--- config.mk ---
export PLATFORM = asap7
export DESIGN_NAME = sqrt_round_pack_flat
export DESIGN_NICKNAME = d
export VERILOG_FILES = /design/src/rtl/lampFPU_pkg.sv /design/src/rtl/sqrt_round_pack_if.sv /design/src/rtl/sqrt_round_pack.sv /design/src/flat_wrapper.sv
export SDC_FILE = /design/constraint.sdc
export NUM_CORES = 1
export LEC_CHECK = 0
export BUFFER_PORTS_ARGS = -buffer_cell BUFx4_ASAP7_75t_R
export CORE_MARGIN = 1
export CORE_UTILIZATION = 50
export CORNER = TC
export DETAILED_ROUTE_END_ITERATION = 6
export PLACE_DENSITY = 0.72
export SYNTH_ARGS = -nofsm -noshare
export SYNTH_HDL_FRONTEND = slang
export SYNTH_SLANG_ARGS = --single-unit
export TNS_END_PERCENT = 50
--- constraint.sdc ---
# times in ps, capacitances in fF
create_clock -name clk -period 450 [get_ports clk]
set_input_delay 135 -clock clk [delete_from_list [all_inputs] [get_ports clk]]
set_output_delay 135 -clock clk [all_outputs]
set_load 10 [all_outputs]
--- src/rtl/lampFPU_pkg.sv ---
// Shared lampFPU definitions used by the sqrt/inverse-sqrt output stage:
// float field widths, packed special constants, the pack FSM state type
// and the round-to-nearest-even helper.
package lampFPU_pkg;

  localparam int LAMP_FLOAT_DW     = 16;
  localparam int LAMP_FLOAT_E_DW   = 8;
  localparam int LAMP_FLOAT_F_DW   = 7;
  localparam int LAMP_FLOAT_E_BIAS = 127;

  localparam logic [LAMP_FLOAT_DW-1:0] LAMP_FLOAT_INF  = 16'h7F80;
  localparam logic [LAMP_FLOAT_DW-1:0] LAMP_FLOAT_ZERO = 16'h0000;

  typedef enum logic [2:0] {
    IDLE  = 3'd0,
    WAIT  = 3'd1,
    NORM  = 3'd2,
    ROUND = 3'd3,
    SPEC  = 3'd4
  } sqrtPackState_t;

  // Round to nearest, ties to even. Returns {carry, frac}; a set carry means
  // the fraction wrapped to zero and the exponent must be bumped by one.
  function automatic logic [LAMP_FLOAT_F_DW:0] FUNC_rne(
    input logic [LAMP_FLOAT_F_DW-1:0] frac,
    input logic                       guard,
    input logic                       sticky
  );
    logic w_inc;
    w_inc = guard & (sticky | frac[0]);
    return {1'b0, frac} + {{LAMP_FLOAT_F_DW{1'b0}}, w_inc};
  endfunction

endpackage

--- src/rtl/sqrt_round_pack_if.sv ---
// Issue/context and root-result bundle between the sqrt control path,
// SquareRootModule and the round/pack output stage.
interface sqrt_round_pack_if;
  import lampFPU_pkg::*;

  logic                         doSqrt_i;
  logic [LAMP_FLOAT_E_DW-1:0]   res_exp_i;
  logic                         invSqrt_i;
  logic                         special_case_i;
  logic [LAMP_FLOAT_DW-1:0]     special_res_i;
  logic                         sqrt_valid_i;
  logic [2*(1+LAMP_FLOAT_F_DW)-1:0] sqrt_res_i;
  logic                         busy_o;
  logic                         valid_o;
  logic [LAMP_FLOAT_DW-1:0]     result_o;

  // Upstream side: issues operations and supplies the root.
  modport master (
    output doSqrt_i, res_exp_i, invSqrt_i, special_case_i, special_res_i,
    output sqrt_valid_i, sqrt_res_i,
    input  busy_o, valid_o, result_o
  );

  // Output stage side.
  modport slave (
    input  doSqrt_i, res_exp_i, invSqrt_i, special_case_i, special_res_i,
    input  sqrt_valid_i, sqrt_res_i,
    output busy_o, valid_o, result_o
  );

endinterface

--- src/rtl/sqrt_round_pack.sv ---
// Output stage of the lampFPU sqrt / inverse-sqrt datapath. Captures the
// operation context on issue, waits for the iterative root, then normalizes,
// rounds (RNE) and packs a 1/8/7 float. Special operands bypass the root.
module sqrt_round_pack
  import lampFPU_pkg::*;
(
  input  logic             clk,
  input  logic             rst,
  sqrt_round_pack_if.slave bus
);

  typedef struct packed {
    logic [LAMP_FLOAT_E_DW-1:0] res_exp;
    logic                       inv_sqrt;
    logic                       special;
    logic [LAMP_FLOAT_DW-1:0]   special_res;
  } ctx_t;

  sqrtPackState_t r_state, w_next;
  ctx_t           r_ctx;

  logic [15:0]                r_sqrt_res;
  logic [LAMP_FLOAT_F_DW-1:0] r_n_frac;
  logic                       r_n_guard;
  logic                       r_n_sticky;
  logic signed [9:0]          r_n_exp;
  logic                       r_n_zero;
  logic [LAMP_FLOAT_DW-1:0]   r_rnd_res;
  logic                       r_fin;
  logic                       r_valid;
  logic [LAMP_FLOAT_DW-1:0]   r_result;

  logic                       w_issue;
  logic                       w_capture;
  logic                       w_busy;
  logic [LAMP_FLOAT_F_DW-1:0] w_n_frac;
  logic                       w_n_guard;
  logic                       w_n_sticky;
  logic signed [9:0]          w_n_exp;
  logic                       w_n_zero;
  logic [LAMP_FLOAT_F_DW:0]   w_rne;
  logic signed [9:0]          w_r_exp;
  logic [LAMP_FLOAT_DW-1:0]   w_rnd_res;
  logic                       w_unused;

  // The root range check that invSqrt selects lives upstream; the shared
  // normalization path never needs the latched flag.
  assign w_unused = &{1'b0, r_ctx.inv_sqrt};

  // State register.
  always_ff @(posedge clk) begin
    // NOTE: sequential state uses non-blocking assignments so every register
    // samples the pre-edge values, regardless of block ordering.
    if (rst) r_state <= IDLE;
    else     r_state <= w_next;
  end

  // Next-state logic and handshake decode.
  always_comb begin
    // NOTE: every output of this block gets a default first, so no path
    // through the case leaves a signal unassigned and infers a latch.
    w_next    = r_state;
    w_issue   = 1'b0;
    w_capture = 1'b0;
    w_busy    = 1'b1;
    unique case (r_state)
      IDLE: begin
        w_busy  = 1'b0;
        w_issue = bus.doSqrt_i;
        if (bus.doSqrt_i) w_next = bus.special_case_i ? SPEC : WAIT;
      end
      WAIT: begin
        w_capture = bus.sqrt_valid_i;
        if (bus.sqrt_valid_i) w_next = NORM;
      end
      NORM:    w_next = ROUND;
      ROUND:   w_next = IDLE;
      SPEC:    w_next = IDLE;
      default: w_next = IDLE;
    endcase
  end

  // Operation context, held from issue until the next issue.
  always_ff @(posedge clk) begin
    if (rst) begin
      r_ctx <= '0;
    end else if (w_issue) begin
      r_ctx.res_exp     <= bus.res_exp_i;
      r_ctx.inv_sqrt    <= bus.invSqrt_i;
      r_ctx.special     <= bus.special_case_i;
      r_ctx.special_res <= bus.special_res_i;
    end
  end

  // Normalization of the Q2.14 root. An out-of-range root (bit 15 set) is
  // folded onto the [1,2) path; a root below 0.5 collapses to zero.
  always_comb begin
    w_n_frac   = '0;
    w_n_guard  = 1'b0;
    w_n_sticky = 1'b0;
    w_n_exp    = '0;
    w_n_zero   = 1'b0;
    if (r_sqrt_res[15] | r_sqrt_res[14]) begin
      w_n_frac   = r_sqrt_res[13:7];
      w_n_guard  = r_sqrt_res[6];
      w_n_sticky = |r_sqrt_res[5:0];
      w_n_exp    = signed'({2'b00, r_ctx.res_exp});
    end else if (r_sqrt_res[13]) begin
      w_n_frac   = r_sqrt_res[12:6];
      w_n_guard  = r_sqrt_res[5];
      w_n_sticky = |r_sqrt_res[4:0];
      w_n_exp    = signed'({2'b00, r_ctx.res_exp}) - 10'sd1;
    end else begin
      w_n_zero   = 1'b1;
    end
  end

  // Rounding, exponent adjust and range clamp to +inf / flush to zero.
  always_comb begin
    w_rne   = FUNC_rne(r_n_frac, r_n_guard, r_n_sticky);
    w_r_exp = r_n_exp + signed'({9'd0, w_rne[LAMP_FLOAT_F_DW]});
    if (r_n_zero)               w_rnd_res = LAMP_FLOAT_ZERO;
    else if (w_r_exp >= 10'sd255) w_rnd_res = LAMP_FLOAT_INF;
    else if (w_r_exp <= 10'sd0)   w_rnd_res = LAMP_FLOAT_ZERO;
    else w_rnd_res = {1'b0, w_r_exp[LAMP_FLOAT_E_DW-1:0], w_rne[LAMP_FLOAT_F_DW-1:0]};
  end

  // Pipeline registers: root capture, normalized fields, rounded result.
  always_ff @(posedge clk) begin
    if (rst) begin
      r_sqrt_res <= '0;
      r_n_frac   <= '0;
      r_n_guard  <= 1'b0;
      r_n_sticky <= 1'b0;
      r_n_exp    <= '0;
      r_n_zero   <= 1'b0;
      r_rnd_res  <= '0;
      r_fin      <= 1'b0;
    end else begin
      if (w_capture) r_sqrt_res <= bus.sqrt_res_i;
      if (r_state == NORM) begin
        r_n_frac   <= w_n_frac;
        r_n_guard  <= w_n_guard;
        r_n_sticky <= w_n_sticky;
        r_n_exp    <= w_n_exp;
        r_n_zero   <= w_n_zero;
      end
      if (r_state == ROUND) r_rnd_res <= w_rnd_res;
      r_fin <= (r_state == ROUND);
    end
  end

  // Output registers: one-cycle valid pulse, result held until the next one.
  always_ff @(posedge clk) begin
    if (rst) begin
      r_valid  <= 1'b0;
      r_result <= LAMP_FLOAT_ZERO;
    end else begin
      r_valid <= (r_state == SPEC) | r_fin;
      if ((r_state == SPEC) | r_fin)
        r_result <= r_ctx.special ? r_ctx.special_res : r_rnd_res;
    end
  end

  assign bus.busy_o   = w_busy;
  assign bus.valid_o  = r_valid;
  assign bus.result_o = r_result;

endmodule

--- src/flat_wrapper.sv ---
// flat-port wrapper written by rule: the top's interface ports become plain ports
module sqrt_round_pack_flat import lampFPU_pkg::*;
  (clk, rst, bus_doSqrt_i, bus_res_exp_i, bus_invSqrt_i, bus_special_case_i, bus_special_res_i, bus_sqrt_valid_i, bus_sqrt_res_i, bus_busy_o, bus_valid_o, bus_result_o);
  sqrt_round_pack_if bus_i ();
  input  logic clk;
  input  logic rst;
  input wire logic [$bits(bus_i.doSqrt_i)-1:0] bus_doSqrt_i;
  input wire logic [$bits(bus_i.res_exp_i)-1:0] bus_res_exp_i;
  input wire logic [$bits(bus_i.invSqrt_i)-1:0] bus_invSqrt_i;
  input wire logic [$bits(bus_i.special_case_i)-1:0] bus_special_case_i;
  input wire logic [$bits(bus_i.special_res_i)-1:0] bus_special_res_i;
  input wire logic [$bits(bus_i.sqrt_valid_i)-1:0] bus_sqrt_valid_i;
  input wire logic [$bits(bus_i.sqrt_res_i)-1:0] bus_sqrt_res_i;
  output wire logic [$bits(bus_i.busy_o)-1:0] bus_busy_o;
  output wire logic [$bits(bus_i.valid_o)-1:0] bus_valid_o;
  output wire logic [$bits(bus_i.result_o)-1:0] bus_result_o;
  assign bus_i.doSqrt_i = bus_doSqrt_i;
  assign bus_i.res_exp_i = bus_res_exp_i;
  assign bus_i.invSqrt_i = bus_invSqrt_i;
  assign bus_i.special_case_i = bus_special_case_i;
  assign bus_i.special_res_i = bus_special_res_i;
  assign bus_i.sqrt_valid_i = bus_sqrt_valid_i;
  assign bus_i.sqrt_res_i = bus_sqrt_res_i;
  assign bus_busy_o = bus_i.busy_o;
  assign bus_valid_o = bus_i.valid_o;
  assign bus_result_o = bus_i.result_o;
  sqrt_round_pack u_core (.clk(clk), .rst(rst), .bus(bus_i));
endmodule
After elaboration in Yosys (flattened, before gate mapping)

Cells that the tools add are included.

RAM bits: 0
ROM bits: 0
Bits of input ports: 46
Memories kept: 0
Latch bits: 0
Logic and storage cells: 54
Register bits after elaboration: 98
Output and inout bits: 18

Multiply operators: 0
Divide/modulo/power cells: 0
Add/sub/neg operators: 3
Bitwise logic cells: 4
Eq/ne operators: 6
Multiplexer cells: 21
Magnitude comparators: 2
Shifts and indexed selects: 0
Reductions and logical operators: 4

Operators with widths:

| cell                  | count |
|---|---|
| $mux W16              | 3 |
| $mux W10              | 2 |
| $mux W15              | 1 |
| $mux W7               | 2 |
| $add A10 B2 Y10       | 1 |
| $ge A10 B9 Y1 const B | 1 |
| $le A10 B1 Y1 const B | 1 |
| $mux W1               | 9 |
| $mux W3               | 3 |
| $pmux W3 S3           | 1 |
| $sub A8 B1 Y9 const B | 1 |
| $add A7 B1 Y8         | 1 |
| $eq A3 B2 Y1 const B  | 2 |
| $reduce_or A6 Y1      | 1 |
| $reduce_or A5 Y1      | 1 |
| $ne A2 B2 Y1 const B  | 2 |
| $eq A3 B1 Y1 const B  | 1 |
| $eq A3 B3 Y1 const B  | 1 |
| $logic_not A3 Y1      | 1 |
| $or A1 B1 Y1          | 3 |
| $reduce_and A2 Y1     | 1 |
| $and A1 B1 Y1         | 1 |

Logic depth before layout (Yosys ltp)

Gate-level depths: netlist (run 1).

Depth in word-level cells: 8
Gate-level depth with buffers: 8
Mapped depth without buffers: 6

Least setup slack after synthesis (run 1)

No wires, ideal clock.

Path kind: register to output
Start point: reg u_core.r_state[2]
End point: out bus_busy_o
Arrival: 212.3 ps
Stages on the path, launching flop included: 6
Slack: 102.7 ps
Required time: 315.0 ps
Buffers on the path: 3
Path through: DFFHQNx1 > BUFx2 > AND3x1 > BUFx2 > BUFx2 > INVx1

Longest elaborated chain between the ends: 2

RTL lines:

| item                   | RTL line              | RTL |
|---|---|---|
| from (decl)            | sqrt_round_pack.sv:19 | `sqrtPackState_t r_state, w_next;` |
| from (signal assigned) | sqrt_round_pack.sv:55 | `else r_state <= w_next;` |
| $logic_not A3 Y1       | sqrt_round_pack.sv:66 | `unique case (r_state)` |
| $mux W1                | sqrt_round_pack.sv:66 |  |
| to (decl)              | flat_wrapper.sv:14    | `output wire logic [$bits(bus_i.busy_o)-1:0] bus_busy_o;` |

Every way passes these cells.

Final worst setup path (run 1)

Same ends and word-level chain as after synthesis.

==> results_dict.tcl, run 1 <==
set metrics [dict create \
    synth_top_area_frac 0.413 \
    finalPower_mw 0.544 \
    cts-root-buf "BUFx4" \
    slowest_stage "DFFHQNx1" \
    stdcell_area_sq_um 76.3 \
    ys_seq_area_frac 0.413 \
    die_y_um 13.6 \
    whs_ps 58.0 \
    area_growth_pct 12.4 \
    setup-tns-final_ps 0 \
    syn_avg_cell_area_sq_um 0.133 \
    ant_nets 0 \
    cp-start-kind "register" \
    drcViolationCount 0 \
    cts_resized 0 \
    hold_viol_final 0 \
    io_pins 64 \
    top_layer "M5" \
    drive_above_1_share 0.390 \
    synth.cell_area_sq_um 67.8 \
    vias 4640 \
    holdBufCountCts 0 \
    cts_inserted_buffers 9 \
    synth-seq-cells 96 \
    peakVddDrop_mv 2.89 \
    cp_max_fo 9 \
    synth_top_flop_cell "DFFHQNx1" \
    slew-limit-headroom 0.194 \
    dr_wl_m3_um 577 \
    crit_required_ps 315 \
    synth-compound-area-share 0.292 \
    n_antenna_cell 0 \
    min_period_ps 375 \
    hold_class "reg -> reg" \
    grt_pass1_vias 4515 \
    initial_utilization 0.515 \
    synth_comb_area_leader "compound AO/OA/AOI/OAI gates" \
    powerDensity_nw_per_um2 7130 \
    fin_cells 641 \
    status "completed" \
    p_leak_nw 70.6 \
    clock_path_buffers 2 \
    finalCritPeriodShare 0.833 \
    worstSkewPairLatency_ps 66 \
    synth_cell_types 31 \
    arrival_ps 240 \
    viasPerCell 7.24 \
    dieArea_sq_um 186 \
    wire_per_inst_um 1.84 \
    ys_top_cells_by_area "DFFHQNx1, OA211x2, NAND2x1, BUFx2, AO21x1" \
    dp.cells 625 \
    max_cap_violations 0 \
    die_x_um 13.6 \
    synthAdderAreaFrac 0 \
    async_reset_ff_frac 0 \
    htreeDepth 3 \
    clkSinkCount 96 \
    drt_pre_antenna_iters 4 \
    worstSetupEndpointType "output port" \
    num_rows 42 \
    skew_ps 4.77 \
    dpl_cell_area_sq_um 74.4 \
    grt_overflow 0 \
    drt-initial-drc-count 107 \
    slowest_delay_ps 85 \
    cts_tree "built" \
    core-area_sq_um 132 \
    setup_violations 0 \
    ys_warn_count 1 \
    criticalPathCategory "reg -> out" \
    gp_congestion 0.540 \
    synth_nets 557 \
    path_cells "AND3x1 -> INVx1 -> BUFx4" \
    worstMarginPinSlew_ps 258 \
    wl_m4_um 92 \
    post-cts-setup-buffers 0 \
    slew_violations 0 \
    yosysTopAreaCell "DFFHQNx1" \
    totalWireLength_um 1180 \
    grt_max_degree 35 \
    fmax_mhz 2670 \
    synth-xor-area-share 0.0213 \
    synth_cells 511 \
    io_buffer_count 62 \
    nets 598 \
    grt_pass1_wl_um 1990 \
    synthSimpleGateAreaFrac 0.194 \
    dpl.hpwl_um 846 \
    grtUsageTotal 0.0825 \
    wl_m2_um 464 \
    clk_pin_slew_worst_paths_ps 27 \
    rsz0062_at_grt "no" \
]
-- power breakdown --
part | internal (mW) | switching [mW] | total [mW]
combinational | 0.0539 | 0.0504 | 0.104
clock | 0.0645 | 0.0847 | 0.149
sequential | 0.273 | 0.0170 | 0.290
-- cells in the mapped netlist (9+ instances only) --
library cell	number
AND3x1	10
AO21x1	27
DFFHQNx1	96
BUFx2	37
AND2x2	11
OR2x2	12
OA21x2	21
OR3x1	19
NOR2x1	21
OA211x2	70
OAI21x1	9
INVx1	53
NAND2x1	52
AOI211x1	11
-- cells by family (layout without fill, tap and decap cells) --
group           Yosys count  count (layout)
buf+inv                  94             140
compound gates          167             167
simple gates            145             145
xor+xnor                  9               9
flops                    96              96
-- sequential cells by signal, summed over array words and instances, names as in the netlist --
| name | cells |
|---|---|
| u_core.r_n_exp | 9 |
| u_core.r_n_guard | 1 |
| u_core.r_rnd_res | 15 |
| u_core.r_n_frac | 7 |
| u_core.r_state | 3 |
| u_core.r_fin | 1 |
| u_core.r_ctx | 25 |
| u_core.r_n_sticky | 1 |
| u_core.bus.result_o | 16 |
| u_core.bus.valid_o | 1 |
| u_core.r_sqrt_res | 16 |
| u_core.r_n_zero | 1 |
-- metal layers --
layer | track usage | up-vias
M5 | 0.0295 | 0
M2 | 0.182 | 2511
M1 | - | 1875
M3 | 0.166 | 207
M4 | 0.0245 | 47
M7 | 0 | -
M6 | 0 | 0
-- critical path, delay by kind of cell, from the launching register on --
family	cells	cell delay (ps)
simple gates	1	37
flops	1	85
buf+inv	2	51
-- per-stage QoR --
stage | util | setup slack, ps
floorplan | - | 103
global placement | 0.565 | 99.7
global route | 0.579 | 64.7
finish | 0.579 | 75.2
CTS | 0.579 | 72.4
detailed placement | 0.565 | 94.7
-- worst paths after layout --
kind	depth (start not counted)	to	slack, ps	startpoint
setup reg to reg	6	u_core.r_rnd_res[1]$_SDFFE_PP0P_	88	u_core.r_n_frac[0]$_SDFFE_PP0P_
setup / recovery	3	bus_busy_o	75	u_core.r_state[2]$_SDFFE_PP0P_
hold / removal	1	u_core.r_n_sticky$_SDFFE_PP0P_	58	u_core.r_n_sticky$_SDFFE_PP0P_
hold reg to reg	1	u_core.r_n_sticky$_SDFFE_PP0P_	58	u_core.r_n_sticky$_SDFFE_PP0P_
-- placed cells by master, fill, tap and decap left out, types with 2 or more instances in the layout --
| master | Yosys | layout |
|---|---|---|
| DFFHQNx1 | 96 | 96 |
| BUFx4 | 0 | 71 |
| OA211x2 | 70 | 70 |
| INVx1 | 53 | 52 |
| NAND2x1 | 52 | 52 |
| AO21x1 | 27 | 27 |
| NOR2x1 | 21 | 21 |
| OA21x2 | 21 | 21 |
| OR3x1 | 19 | 19 |
| OR2x2 | 12 | 12 |
| AND2x2 | 11 | 11 |
| AOI211x1 | 11 | 11 |
| AND3x1 | 10 | 10 |
| OAI21x1 | 9 | 9 |
| AOI21x1 | 8 | 8 |
| AO32x1 | 8 | 8 |
| OR4x1 | 7 | 7 |
| BUFx3 | 3 | 7 |
| AND4x1 | 6 | 6 |
| XOR2x2 | 5 | 5 |
| OAI22x1 | 5 | 5 |
| XNOR2x2 | 4 | 4 |
| BUFx4f | 1 | 4 |
| AND5x1 | 3 | 3 |
| AO221x1 | 3 | 3 |
| AO211x2 | 3 | 3 |
| NOR3x1 | 2 | 2 |
| BUFx6f | 0 | 2 |
-- final cells by class --
cell class	count	area, sq um
Timing Repair Buffer	71	7.23
Inverter	53	2.33
Multi-Input combinational cell	321	34.4
Sequential cell	96	28.0
Clock buffer	14	1.59
Tap cell	84	2.45
Clock inverter	2	0.219
Fill cell	688	55.4
(Power assumes the default switching activity.)
==> run 2: changes to the inputs <==
Settings changed: PLACE_DENSITY 0.72 to 0.74.
Clock period 450 ps to 320 ps, I/O delays scaled along.
==> run 2 against run 1 <==
Via count increased by 2.8%. Combinational power increased by 56%. Cell count grew 4.2%. Count of clock-buffer cells in the layout decreased by 2. Setup slack worse by 72 ps. First-iteration DRC count decreased by 17%. Die area is the same. Clock power rose by 50%. Register-to-register slack got worse by 85 ps. Sequential cell count stayed put. Routed wire length up 2.1%. Critical endpoint is now u_core.r_rnd_res[1]$_SDFFE_PP0P_.
==> results_dict.tcl, run 2 (synthesized netlist as in run 1, its figures left out) <==
set metrics [dict create \
    num_rows 42 \
    nets 625 \
    die_x_um 13.6 \
    clockPowerShare 0.286 \
    ant_nets 0 \
    slew-limit-headroom 0.706 \
    core-area_sq_um 132 \
    p_sw_mw 0.223 \
    arrival_ps 380 \
    drt-initial-drc-count 89 \
    worstMarginPinSlew_ps 94.0 \
    criticalPathCategory "reg -> reg" \
    top_layer "M5" \
    worstSetupEndpointType "register" \
    p_leak_nw 76.4 \
    worstSkewPairLatency_ps 67 \
    die_y_um 13.6 \
    viasPerCell 7.14 \
    initial_utilization 0.515 \
    crit_required_ps 383 \
    cts-root-buf "BUFx4" \
    max_flop_register "u_core.r_ctx" \
    cts_inserted_buffers 9 \
    combPwrFrac 0.207 \
    wl_m4_um 99 \
    n_antenna_cell 0 \
    io_pins 64 \
    rsz0062_at_grt "yes" \
    vias 4768 \
    clk_pin_slew_worst_paths_ps 28 \
    power_frac_seq 0.507 \
    totalWireLength_um 1200 \
    setup_violations 0 \
    wire_per_inst_um 1.80 \
    hold_start "bus_special_case_i" \
    hold_viol_final 0 \
    r2r-end "u_core.r_rnd_res[1]$_SDFFE_PP0P_" \
    fmax_mhz 3160 \
    status "completed" \
    drt_pre_antenna_iters 4 \
    r2r-start "u_core.r_n_frac[5]$_SDFFE_PP0P_" \
    io_buffer_count 62 \
    power.share.switching 0.284 \
    grt_pass1_vias 4561 \
    skew_ps 4.74 \
    cp_max_fo 7 \
    final_common_cell "DFFHQNx1" \
    clkSinkCount 96 \
    grtUsageTotal 0.0843 \
    hold_class "in -> reg" \
    r2r_cells 6 \
    most-common-layout-cells "DFFHQNx1, BUFx4, OA211x2" \
    peakVddDrop_mv 4.01 \
    htreeDepth 3 \
    min_period_ps 317 \
    grt_overflow 0 \
    dr_wl_m3_um 585 \
    finalCritPeriodShare 0.990 \
    gp_congestion 0.539 \
    whs_path_depth 2 \
    wl_m2_um 476 \
    powerDensity_nw_per_um2 9910 \
    min_to "u_core.r_state[2]$_SDFFE_PP0P_" \
    cp-start-kind "register" \
    dpl.hpwl_um 882 \
    setup-tns-final_ps 0 \
    area_growth_pct 16.8 \
    grt_max_degree 33 \
    drive_above_1_share 0.421 \
    num-fill-cells 652 \
    clock_path_buffers 2 \
    regToRegSetupSlack_ps 3 \
    slew_violations 0 \
    internal-power_mw 0.562 \
    max_cap_violations 0 \
    utilization 0.602 \
    drcViolationCount 0 \
    finalPower_mw 0.785 \
    dieArea_sq_um 186 \
    grt_pass1_wl_um 2020 \
    whs_ps 50.5 \
    cts_tree "built" \
    largest_reg_flops 25 \
]
-- run 2: power by group through the flow --
stage	clock (mW)	sequential (mW)	combinational [mW]
floorplan	0	0.414	0.128
global placement	0	0.415	0.159
detailed placement	0	0.415	0.160
CTS	0.226	0.399	0.163
global route	0.236	0.400	0.170
finish	0.224	0.398	0.162
-- run 2: metal layers --
metal / vias up / GRT usage
M7: - / 0
M2: 2604 / 0.185
M1: 1928 / -
M6: 0 / 0
M3: 192 / 0.167
M4: 44 / 0.0330
M5: 0 / 0.0272
-- run 2: worst max path at each step --
stage                               startpoint                          endpoint  slack [ps]  cells after the start
2_1_floorplan  u_core.r_n_frac[3]$_SDFFE_PP0P_  u_core.r_rnd_res[1]$_SDFFE_PP0P_          -7                      7
3_3_place_gp     u_core.r_n_guard$_SDFFE_PP0P_  u_core.r_rnd_res[1]$_SDFFE_PP0P_           7                      7
3_5_place_dp   u_core.r_n_frac[2]$_SDFFE_PP0P_  u_core.r_rnd_res[1]$_SDFFE_PP0P_           3                      7
4_1_cts        u_core.r_n_frac[2]$_SDFFE_PP0P_  u_core.r_rnd_res[1]$_SDFFE_PP0P_           2                      7
5_1_grt        u_core.r_n_frac[5]$_SDFFE_PP0P_  u_core.r_rnd_res[1]$_SDFFE_PP0P_          -3                      6
6_report       u_core.r_n_frac[5]$_SDFFE_PP0P_  u_core.r_rnd_res[1]$_SDFFE_PP0P_           3                      6
-- run 2: area by class of cell --
class	instances	area [sq um]	area share
tap	84	2.45	0.0309
timing repair buffer	98	9.71	0.123
clock buffer	12	1.53	0.0193
multi-input combinational	321	34.6	0.437
clock inverter	4	0.598	0.00755
inverter	53	2.33	0.0295
sequential	96	28.0	0.353
-- run 2: per-stage QoR --
stage                     std cells  setup WS, ps  area (sq um)
after floorplan                 511         -7.12          67.8
after global placement          647          6.84          76.5
after detailed placement        647          2.70          76.5
after CTS                       665          1.88          78.8
after global routing            668         -3.05          79.2
final                           668          3.08          79.2
-- run 2: what timing repair did --
action | 4_1_cts | 5_1_grt
setup buffers | 2 | 3
endpoints found under the setup margin | 2 | 7
pin swaps | 0 | 7
hold buffers | 0 | 0
gates resized for setup | 1 | 1
-- run 2: worst max-delay path: stages, from the launching register on --
cell      delay, ps
DFFHQNx1         58
OR4x2            59
OR3x1            39
OR5x1            52
OA31x2           40
AND4x2           30
AO32x1           33
==> run 3: changes to the inputs <==
Settings changed: CELL_PAD_IN_SITES_DETAIL_PLACEMENT set to 0, CELL_PAD_IN_SITES_GLOBAL_PLACEMENT set to 1, CORE_UTILIZATION 50 to 42, PLACE_DENSITY 0.74 to not set, PLACE_DENSITY_LB_ADDON set to 0.1, SLEW_MARGIN set to 20.
==> run 3 against run 2 <==
First-iteration DRC count increased by 37%. Die area rose by 16%. Global-route usage is 0.70 points lower. Maximum frequency is 1.2% higher. Critical path depth unchanged. Power grew 1.1%. Sequential share of layout area down 0.25 points. Clock skew up 1.6 ps. Worst hold slack improved by 2.0 ps. Critical path type unchanged. Largest cell class unchanged.
==> results_dict.tcl, run 3 (synthesized netlist as in run 1, its figures left out) <==
set metrics [dict create \
    clkSinkCount 96 \
    arrival_ps 375 \
    cts_tree "built" \
    dpl_cell_area_sq_um 76.7 \
    ant_nets 0 \
    slew-limit-headroom 0.671 \
    p_leak_nw 76.8 \
    fmax_mhz 3190 \
    initial_utilization 0.432 \
    worstMarginPinSlew_ps 105 \
    grt_pass1_wl_um 2130 \
    fin_ws_ps 6.94 \
    grt_pass1_vias 4467 \
    viasPerCell 6.94 \
    path_cells "OR4x1 -> OR3x1 -> OR5x1 -> OA31x2 -> AND4x2 -> AO32x1" \
    dp.cells 656 \
    clk_pin_slew_worst_paths_ps 28 \
    worstSetupEndpointType "register" \
    r2r-end "u_core.r_rnd_res[1]$_SDFFE_PP0P_" \
    hold_start "bus_special_case_i" \
    drt_pre_antenna_iters 3 \
    core-area_sq_um 157 \
    cts_inserted_buffers 9 \
    status "completed" \
    slowest_stage "DFFHQNx1" \
    skew_ps 6.38 \
    criticalPathCategory "reg -> reg" \
    peakVddDrop_mv 3.06 \
    dieArea_sq_um 216 \
    finalPower_mw 0.794 \
    io_pins 64 \
    min_to "u_core.r_state[2]$_SDFFE_PP0P_" \
    grtUsageTotal 0.0774 \
    drive_above_1_share 0.424 \
    holdBufCountCts 0 \
    r2r-start "u_core.r_n_exp[3]$_SDFFE_PP0P_" \
    n_antenna_cell 0 \
    drcViolationCount 0 \
    num_rows 46 \
    fin_cells 677 \
    nets 626 \
    r2r_cells 6 \
    slowest_delay_ps 57 \
    crit_required_ps 382 \
    slew_violations 0 \
    clock_path_buffers 2 \
    dpl.hpwl_um 957 \
    worstSkewPairLatency_ps 68 \
    post-place-ws_ps 7.37 \
    hold_viol_final 0 \
    finalCritPeriodShare 0.978 \
    final_common_cell "DFFHQNx1" \
    whs_path_depth 2 \
    max_cap_violations 0 \
    setup_violations 0 \
    min_period_ps 313 \
    most-common-layout-cells "DFFHQNx1, OA211x2, BUFx4" \
    hold_class "in -> reg" \
    vias 4697 \
    stdcell_area_sq_um 79.8 \
    cp_max_fo 7 \
    cp-start-kind "register" \
    largest_reg_flops 25 \
    die_y_um 14.7 \
    worst-path-buf-inv 0 \
    crit_family "simple AND/OR/NAND/NOR gates" \
    grt_overflow 0 \
    gp_congestion 0.554 \
    cts-root-buf "BUFx4" \
    htreeDepth 3 \
    drt-initial-drc-count 122 \
    area_growth_pct 17.6 \
    wire_per_inst_um 1.95 \
    totalWireLength_um 1320 \
    powerDensity_nw_per_um2 9950 \
    io_buffer_count 62 \
    die_x_um 14.7 \
    grt_max_degree 35 \
    regToRegSetupSlack_ps 7 \
    max_flop_register "u_core.r_ctx" \
]
==> run 3: cell count changes in the layout (fill, tap and decap cells not counted), sizes merged <==
cell,previous run,this run
BUF,110,112
INV,56,55
==> run 3: report_power, final <==
group          switching (mW)  total, mW  internal, mW
clock                   0.128      0.231         0.103
sequential             0.0146      0.399         0.384
combinational          0.0828      0.164        0.0814
total                   0.225      0.794         0.569
==> run 3: worst max path at each step <==
stage / from / end / slack, ps / cells past startpoint
finish: u_core.r_n_exp[3]$_SDFFE_PP0P_ / u_core.r_rnd_res[1]$_SDFFE_PP0P_ / 7 / 6
global placement: u_core.r_n_guard$_SDFFE_PP0P_ / u_core.r_rnd_res[1]$_SDFFE_PP0P_ / 9 / 7
CTS: u_core.r_state[1]$_SDFFE_PP0P_ / bus_busy_o / 2 / 3
floorplan: u_core.r_n_frac[3]$_SDFFE_PP0P_ / u_core.r_rnd_res[1]$_SDFFE_PP0P_ / -7 / 7
detailed placement: u_core.r_n_guard$_SDFFE_PP0P_ / u_core.r_rnd_res[1]$_SDFFE_PP0P_ / 7 / 7
global route: u_core.r_n_frac[0]$_SDFFE_PP0P_ / u_core.r_rnd_res[1]$_SDFFE_PP0P_ / -2 / 7
==> run 3: per-stage QoR <==
| stage | hold WS [ps] | util | TNS [ps] |
|---|---|---|---|
| 6_report | 52.5 | 0.508 | 0 |
| 5_1_grt | 48.0 | 0.508 | -3.69 |
| 4_1_cts | 48.5 | 0.504 | 0 |
| 3_5_place_dp | 57.8 | 0.489 | 0 |
| 3_3_place_gp | 57.8 | 0.489 | 0 |
| 2_1_floorplan | 56.1 | - | -67.8 |
==> run 3: repair_timing <==
item,CTS,global route
setup endpoints to repair,1,8
resized for setup,0,4
setup buffers,2,3
pin swaps,0,4
==> run 3: area by class of cell <==
| type | count | area (sq um) |
|---|---|---|
| Clock inverter | 3 | 0.569 |
| Multi-Input combinational cell | 321 | 34.8 |
| Tap cell | 92 | 2.68 |
| Fill cell | 834 | 77.2 |
| Inverter | 53 | 2.33 |
| Timing Repair Buffer | 99 | 9.75 |
| Clock buffer | 13 | 1.66 |
| Sequential cell | 96 | 28.0 |
==> run 3: metal layers <==
| layer | up-vias | wire, um | track usage |
|---|---|---|---|
| M4 | 45 | 68 | 0.0216 |
| M2 | 2576 | 571 | 0.181 |
| M3 | 146 | 629 | 0.148 |
| M1 | 1930 | - | - |
| M7 | - | 0 | 0 |
| M6 | 0 | 0 | 0 |
| M5 | 0 | 51 | 0.0277 |
==> run 3: worst register-to-register path: cells and delay by family (launching register included) <==
family,cells,stage delay (ps)
and+or+nand+nor,4,178
AOI/OAI and AO/OA,2,74
DFF,1,57
